===== src/rtl/fmc_slave_ctrl.sv =====
// fmc_slave_ctrl: FMC async SRAM-mode slave bridging host strobes to a valid/ready register bus
module fmc_slave_ctrl #(
    parameter int DataWidth  = 16,
    parameter int AddrWidth  = 16,
    parameter int SyncStages = 2
) (
    input  logic                 clk,
    input  logic                 rst,
    input  logic                 fmc_ne,
    input  logic                 fmc_noe,
    input  logic                 fmc_nwe,
    input  logic [AddrWidth-1:0] fmc_addr,
    output logic                 fmc_nwait,
    input  logic [DataWidth-1:0] pad_rdata,
    output logic [DataWidth-1:0] pad_wdata,
    output logic                 tristate_out,
    output logic                 req_valid,
    input  logic                 req_ready,
    output logic                 req_write,
    output logic [AddrWidth-1:0] req_addr,
    output logic [DataWidth-1:0] req_wdata,
    input  logic                 rsp_valid,
    input  logic [DataWidth-1:0] rsp_rdata
);
    typedef enum logic [2:0] {IDLE, WR_REQ, RD_REQ, RD_WAIT, RD_DRIVE, DONE} state_t;
    state_t state, state_nx;
    logic [SyncStages-1:0] ne_sync, noe_sync, nwe_sync;
    logic ne_s, noe_s, nwe_s, noe_d, nwe_d, noe_fall, nwe_fall, accept, rsp_got;
    assign ne_s     = ne_sync[SyncStages-1];
    assign noe_s    = noe_sync[SyncStages-1];
    assign nwe_s    = nwe_sync[SyncStages-1];
    assign noe_fall = !noe_s && noe_d;
    assign nwe_fall = !nwe_s && nwe_d;
    assign accept   = req_valid && req_ready;
    // raw-pin terms release the pads asynchronously for bus turnaround
    assign tristate_out = (state != RD_DRIVE) | fmc_noe | fmc_ne;
    // strobe synchronisers; reset to inactive so release never looks like an edge
    always_ff @(posedge clk or posedge rst) begin
        if (rst) begin
            ne_sync  <= '1;
            noe_sync <= '1;
            nwe_sync <= '1;
            noe_d    <= 1'b1;
            nwe_d    <= 1'b1;
        end else begin
            ne_sync  <= {ne_sync[SyncStages-2:0], fmc_ne};
            noe_sync <= {noe_sync[SyncStages-2:0], fmc_noe};
            nwe_sync <= {nwe_sync[SyncStages-2:0], fmc_nwe};
            noe_d    <= noe_s;
            nwe_d    <= nwe_s;
        end
    end
    // state register
    always_ff @(posedge clk or posedge rst) begin
        if (rst) state <= IDLE;
        else state <= state_nx;
    end
    // next state; write edge takes priority over a coincident read edge
    always_comb begin
        state_nx = state;
        case (state)
            IDLE:     state_nx = (!ne_s && nwe_fall) ? WR_REQ : (!ne_s && noe_fall) ? RD_REQ : IDLE;
            WR_REQ:   state_nx = accept ? DONE : WR_REQ;
            RD_REQ:   state_nx = accept ? RD_WAIT : RD_REQ;
            RD_WAIT:  state_nx = !rsp_got ? RD_WAIT : (!ne_s && !noe_s) ? RD_DRIVE : DONE;
            RD_DRIVE: state_nx = (noe_s || ne_s) ? DONE : RD_DRIVE;
            DONE:     state_nx = (noe_s && nwe_s) ? IDLE : DONE;
            default:  state_nx = IDLE;
        endcase
    end
    // request capture, response staging and wait generation
    always_ff @(posedge clk or posedge rst) begin
        if (rst) begin
            req_valid <= 1'b0;
            req_write <= 1'b0;
            req_addr  <= '0;
            req_wdata <= '0;
            pad_wdata <= '0;
            rsp_got   <= 1'b0;
            fmc_nwait <= 1'b1;
        end else begin
            req_valid <= state_nx inside {WR_REQ, RD_REQ};
            if (state == IDLE && state_nx != IDLE) begin
                req_addr  <= fmc_addr;
                req_write <= state_nx == WR_REQ;
                if (state_nx == WR_REQ) req_wdata <= pad_rdata;
            end
            if (state == RD_WAIT && rsp_valid) pad_wdata <= rsp_rdata;
            rsp_got   <= state == RD_WAIT && state_nx == RD_WAIT && (rsp_got || rsp_valid);
            fmc_nwait <= !(state_nx inside {RD_REQ, RD_WAIT, RD_DRIVE}) || state == RD_DRIVE;
        end
    end
endmodule


===== config.mk =====
export PLATFORM = asap7
export DESIGN_NAME = fmc_slave_ctrl
export DESIGN_NICKNAME = d
export VERILOG_FILES = /design/src/rtl/fmc_slave_ctrl.sv
export SDC_FILE = /design/constraint.sdc
export NUM_CORES = 1
export LEC_CHECK = 0
export BUFFER_PORTS_ARGS = -buffer_cell BUFx2_ASAP7_75t_R
export CAP_MARGIN = 10
export CORE_MARGIN = 2
export CORE_UTILIZATION = 54
export CORNER = BC
export DETAILED_ROUTE_END_ITERATION = 10
export HOLD_SLACK_MARGIN = 3.0
export PLACE_DENSITY = 0.94
export SYNTH_ARGS = -nofsm -noshare
export SYNTH_HDL_FRONTEND = slang
export SYNTH_SLANG_ARGS = --single-unit

===== constraint.sdc =====
# times in ps, capacitances in fF
create_clock -name clk -period 240 [get_ports clk]
set_input_delay 24 -clock clk [delete_from_list [all_inputs] [get_ports clk]]
set_output_delay 24 -clock clk [all_outputs]
set_load 1 [all_outputs]

==> flow_metrics.tcl, run 1 <==
set metrics [dict create \
    status "complete, no violations" \
    path_max_fanout 49 \
    netlist_area_um2 51.2 \
    async_reset_ff_share_pct 100 \
    p_leak_nw 34.5 \
    dr.pass1.iters 4 \
    post-route-util_pct 76.0 \
    io_buffers 106 \
    drt_wl_total_um 1280 \
    synthTopCellsByArea "DFFASRHQNx1, AO31x2, OA21x2" \
    min_path_type "in -> reg" \
    clk_pin_slew_ps 23 \
    combPwrFrac_pct 56.9 \
    numCtsBuffers 9 \
    clk_path_buf_depth 2 \
    period_needed_ps 219 \
    cpPeakStageDelay_ps 66 \
    swShare_pct 39.2 \
    cp-end-kind "flip-flop" \
    hold_buffers 75 \
    fin_tns_setup_ps 0 \
    rrSetupSlack_ps 21 \
    cts_setup_buffers 0 \
    cts_max_level 3 \
    die_w_um 13.7 \
    synth_most_common_cell "INVx1" \
    ctsRootBufferMaster "BUFx2" \
    finalSetupViolCount 0 \
    grt_max_degree 50 \
    power.internal_mw 1.54 \
    clock_skew_ps 4.11 \
    dp_hpwl_um 838 \
    tightestPinTransition_ps 117 \
    cts_tree "built" \
    synth_top_cell_by_area "DFFASRHQNx1" \
    area_growth_pct 35.5 \
    drive_gt1_share_pct 50.9 \
    io-pin-count 107 \
    critPathKind "reg -> reg" \
    hold_violations 0 \
    grt_usage_pct 8.25 \
    chipHeight_um 13.7 \
    slowest_stage "DFFASRHQNx1" \
    synth.ff_latch_count 63 \
    avgRoutedWirePerCell_um 1.94 \
    net-switching-power_mw 0.990 \
    cp-start-kind "flip-flop" \
    overflow 0 \
    yosys_warnings 1 \
    netlist.area_leader.share_pct 46.6 \
    ant_nets 0 \
    syn_inst 349 \
    die-area_um2 189 \
    synthDistinctLibCells 27 \
    rsz0062_at_grt "no" \
    fin_crit_sh_pct 91.4 \
    synth_commonest_cells "INVx1, DFFASRHQNx1, NAND2x1, OA21x2, BUFx2" \
    vdd_drop_max_uv 12400 \
    powerDensity_nw_per_um2 36400 \
    ys_seq_area_share_pct 46.6 \
    slew_headroom_pct 63.4 \
    dr.first_iter.drc_count 154 \
    core_area_um2 91.3 \
    power.total_mw 2.53 \
    max_freq_mhz 4560 \
    diodes 0 \
    worstPathArrival_ps 252 \
    clkLatencyLatePin_ps 46 \
    postSynthAreaPerCell_um2 0.147 \
    rows 35 \
    required_ps 273 \
    worstPathCellList "NAND3x2, BUFx6f, OR2x2, AO31x2, OA211x2" \
    fin_nets 642 \
    vias 4232 \
    grt_pass1_vias 3899 \
    drc 0 \
    maxCapViolations 0 \
    cts_sinks 63 \
    start_util_pct 56.1 \
    p_seq_share_pct 32.6 \
    cts-resized-gates 0 \
    via_per_inst 6.40 \
    power.clock.fraction_pct 10.5 \
    synth_ff_type "DFFASRHQNx1" \
    gp_congestion 0.520 \
    drv_slew 0 \
    grt_pass1_wl_um 2050 \
]
==> cells in the final DEF (no fill, tap or decap) <==
| cell type | Yosys | layout |
|---|---|---|
| AND2x2 | 1 | 1 |
| AND3x1 | 1 | 1 |
| AND3x4 | 1 | 1 |
| AND4x1 | 5 | 5 |
| AND5x1 | 1 | 1 |
| AO21x1 | 3 | 3 |
| AO31x2 | 18 | 18 |
| AOI22x1 | 16 | 16 |
| BUFx12 | 0 | 1 |
| BUFx2 | 21 | 192 |
| BUFx3 | 2 | 7 |
| BUFx6f | 2 | 3 |
| BUFx8 | 0 | 2 |
| DFFASRHQNx1 | 63 | 63 |
| INVx1 | 64 | 63 |
| INVx2 | 0 | 1 |
| INVx3 | 0 | 1 |
| INVx4 | 1 | 2 |
| NAND2x1 | 33 | 33 |
| NAND3x2 | 1 | 1 |
| NOR2x1 | 19 | 19 |
| NOR2x2 | 1 | 1 |
| OA211x2 | 19 | 19 |
| OA21x2 | 33 | 33 |
| OAI21x1 | 3 | 3 |
| OR2x2 | 18 | 18 |
| OR3x1 | 19 | 19 |
| OR4x1 | 1 | 1 |
| TIEHIx1 | 1 | 63 |
==> power by group through the flow <==
stage                     combinational [mW]  clock, mW  sequential [mW]
final                                   1.44      0.266            0.824
after floorplan                         1.16          0            0.805
after global placement                  1.37          0            0.824
after global routing                    1.50      0.282            0.834
after CTS                               1.43      0.267            0.818
after detailed placement                1.40          0            0.829
==> cells by family after synthesis <==
| family | count (synthesis) | share of synthesized area, % |
|---|---|---|
| buf+inv | 92 | 10.3 |
| compound gates | 92 | 24.8 |
| simple gates | 101 | 18.2 |
| flops | 63 | 46.6 |
| other cells | 1 | 0.0853 |
==> path summary, 6_finish.rpt <==
check / from / to / cells past startpoint
min: fmc_nwe / nwe_sync[0] / 4
max in group asynchronous: rst / req_wdata[4] / 4
min in group asynchronous: rst / rsp_got / 3
max: state[0] / req_addr[10] / 5
max reg2reg: state[0] / req_addr[10] / 5
min reg2reg: noe_sync[0] / noe_sync[1] / 1
==> worst max-delay path, delay by kind of cell (launching register included) <==
kind | cells | cell delay, ps
flops | 1 | 66
simple gates | 2 | 50
compound gates | 2 | 36
buf+inv | 1 | 27
==> final cells by class <==
| type | instances | area, µm² |
|---|---|---|
| sequential | 63 | 23.9 |
| multi-input combinational | 193 | 22.1 |
| fill | 376 | 21.9 |
| timing repair buffer | 192 | 14.3 |
| inverter | 65 | 2.90 |
| tie | 63 | 2.76 |
| tap | 70 | 2.04 |
| clock buffer | 13 | 1.31 |
| clock inverter | 2 | 0.160 |
==> state kept, by name, summed over array words and instances, names as in the netlist <==
| signal | cells |
|---|---|
| nwe_sync | 2 |
| fmc_nwait | 1 |
| state | 3 |
| rsp_got | 1 |
| nwe_d | 1 |
| req_write | 1 |
| ne_sync | 2 |
| req_wdata | 16 |
| pad_wdata | 16 |
| noe_d | 1 |
| req_addr | 16 |
| req_valid | 1 |
| noe_sync | 2 |
==> layer usage <==
metal  global-route usage, %  wire length, µm  vias up
M3                      15.6              598      352
M1                         -                -     1550
M4                      3.56              163       51
M6                         0                0        2
M7                         0                0        -
M2                      18.4              463     2275
M5                      2.87               55        2
==> per-stage QoR <==
stage	cell area (µm²)	worst slack, ps	hold WS (ps)	std cells
floorplan	54.0	14.0	14.0	411
global placement	62.4	36.7	25.3	570
detailed placement	62.4	30.4	25.3	570
CTS	69.4	21.9	3.68	660
global route	69.4	15.7	7.59	661
finish	69.4	20.7	10.5	661
Power figures use the tool's default switching activity.
==> inputs of run 2 (changes only) <==
==> constraint.sdc (replaced) <==
# times in ps, capacitances in fF
create_clock -name clk -period 240 [get_ports clk]
set_input_delay 12 -clock clk [delete_from_list [all_inputs] [get_ports clk]]
set_output_delay 12 -clock clk [all_outputs]
set_load 1 [all_outputs]
==> run 2 against run 1 <==
Non-clock buffer count up 46. Clock skew down 0.27 ps. Register-to-register slack worse by 3 ps. Critical endpoint is now req_wdata[12]. Global-route usage up 0.79 points. Design area up 4.8%. Core utilization up 3.7 points. Sequential share of layout area down 1.6 points.
==> flow_metrics.tcl, run 2 (synthesis results as in run 1) <==
set metrics [dict create \
    reg_top3 "pad_wdata (16), req_addr (16), req_wdata (16)" \
    rows 35 \
    cts_max_level 3 \
    diodes 0 \
    die_w_um 13.7 \
    avgRoutedWirePerCell_um 2.01 \
    cp-start-kind "flip-flop" \
    power.total_mw 2.67 \
    cts_sinks 63 \
    rsz0062_at_grt "no" \
    die-area_um2 189 \
    cp.buffers_inverters 2 \
    overflow 0 \
    grt_max_degree 50 \
    grt_pass1_vias 4146 \
    vias 4526 \
    status "complete, no violations" \
    core_area_um2 91.3 \
    clock_skew_ps 3.84 \
    fin_tns_setup_ps 0 \
    vdd_drop_max_uv 12900 \
    layout_common_cells "BUFx2, INVx1, DFFASRHQNx1, TIEHIx1" \
    cp-end-kind "flip-flop" \
    slowest_stage "DFFASRHQNx1" \
    slew_headroom_pct 62.3 \
    worstPathArrival_ps 253 \
    numCtsBuffers 9 \
    clk_path_buf_depth 2 \
    whs_ps 5.46 \
    dr.pass1.iters 4 \
    path_delay_family "flip-flops" \
    p_leak_nw 36.8 \
    drv_slew 0 \
    ant_nets 0 \
    final_common_cell "BUFx2" \
    min_path_type "in -> reg" \
    fillCellCount 360 \
    finalSetupViolCount 0 \
    drc 0 \
    dr.first_iter.drc_count 139 \
    max_freq_mhz 4510 \
    clk_pin_slew_ps 23 \
    chipHeight_um 13.7 \
    ctsRootBufferMaster "BUFx2" \
    tightestPinTransition_ps 121 \
    fin_cells 707 \
    powerDensity_nw_per_um2 36700 \
    required_ps 271 \
    maxCapViolations 0 \
    fin_crit_sh_pct 92.5 \
    io-pin-count 107 \
    drive_gt1_share_pct 54.5 \
    worstPathCellList "NAND3x2, OR4x1, BUFx3, NAND2x1, OA21x2, BUFx2" \
    hold_violations 0 \
    period_needed_ps 222 \
    grt_usage_pct 9.03 \
    dp_hpwl_um 838 \
    drt_wl_total_um 1420 \
    grt_pass1_wl_um 2230 \
    gp_congestion 0.520 \
    dp_cells 570 \
    fin_nets 688 \
    path_max_fanout 33 \
    area_growth_pct 42.0 \
    critPathKind "reg -> reg" \
    cpPeakStageDelay_ps 66 \
    start_util_pct 56.1 \
    cts_tree "built" \
    io_buffers 106 \
    via_per_inst 6.40 \
    clkLatencyLatePin_ps 45 \
]
==> run 2: cell count changes in the layout (fill, tap and decap cells not counted) <==
cell   change
BUFx2     +46
==> run 2: layout make-up <==
cell class	count	area (µm²)	area share [%]
tap	70	2.04	2.80
clock buffer	13	1.31	1.80
inverter	65	2.90	3.99
sequential	63	23.9	32.8
multi-input combinational	193	22.1	30.3
tie	63	2.76	3.79
timing repair buffer	238	17.7	24.3
clock inverter	2	0.160	0.220
==> run 2: worst min-delay path: cells and delay by family <==
kind	cells	cell delay, ps
buffers and inverters	1	12
AO/OA/AOI/OAI	2	33
AND/OR/NAND/NOR	1	8
==> run 2: power breakdown <==
part | total [mW] | internal [mW] | switching [mW]
Combinational | 1.57 | 0.837 | 0.735
Sequential | 0.829 | 0.670 | 0.160
Clock | 0.269 | 0.125 | 0.144
==> run 2: per-stage QoR <==
step	util, %	setup WS (ps)	cell area, µm²
5_1_grt	79.7	17.6	72.8
2_1_floorplan	-	14.0	54.0
3_3_place_gp	68.3	36.7	62.4
4_1_cts	78.9	26.8	72.1
3_5_place_dp	68.3	30.4	62.4
6_report	79.7	18.0	72.8
==> run 2: what timing repair did <==
action                                  4_1_cts  5_1_grt
endpoints found under the setup margin        0        0
hold endpoints to repair                     58       10
resized for setup                             0        0
hold buffers                                112       10
setup buffers                                 0        0
==> run 2: final timing paths <==
path / from / end / slack [ps] / cells after the start
max: state[0] / req_wdata[12] / 18 / 6
min: fmc_addr[0] / req_addr[0] / 5 / 4
max reg2reg: state[0] / req_wdata[12] / 18 / 6
min reg2reg: noe_sync[0] / noe_sync[1] / 29 / 1
max in group asynchronous: rst / req_wdata[12] / 155 / 5
min in group asynchronous: rst / rsp_got / 10 / 4
==> run 2: layer usage <==
metal	vias up	track usage (%)	wire length (µm)
M7	-	0	0
M2	2404	20.1	493
M1	1642	-	-
M6	0	0	0
M5	0	3.31	63
M4	63	3.46	192
M3	417	17.4	674
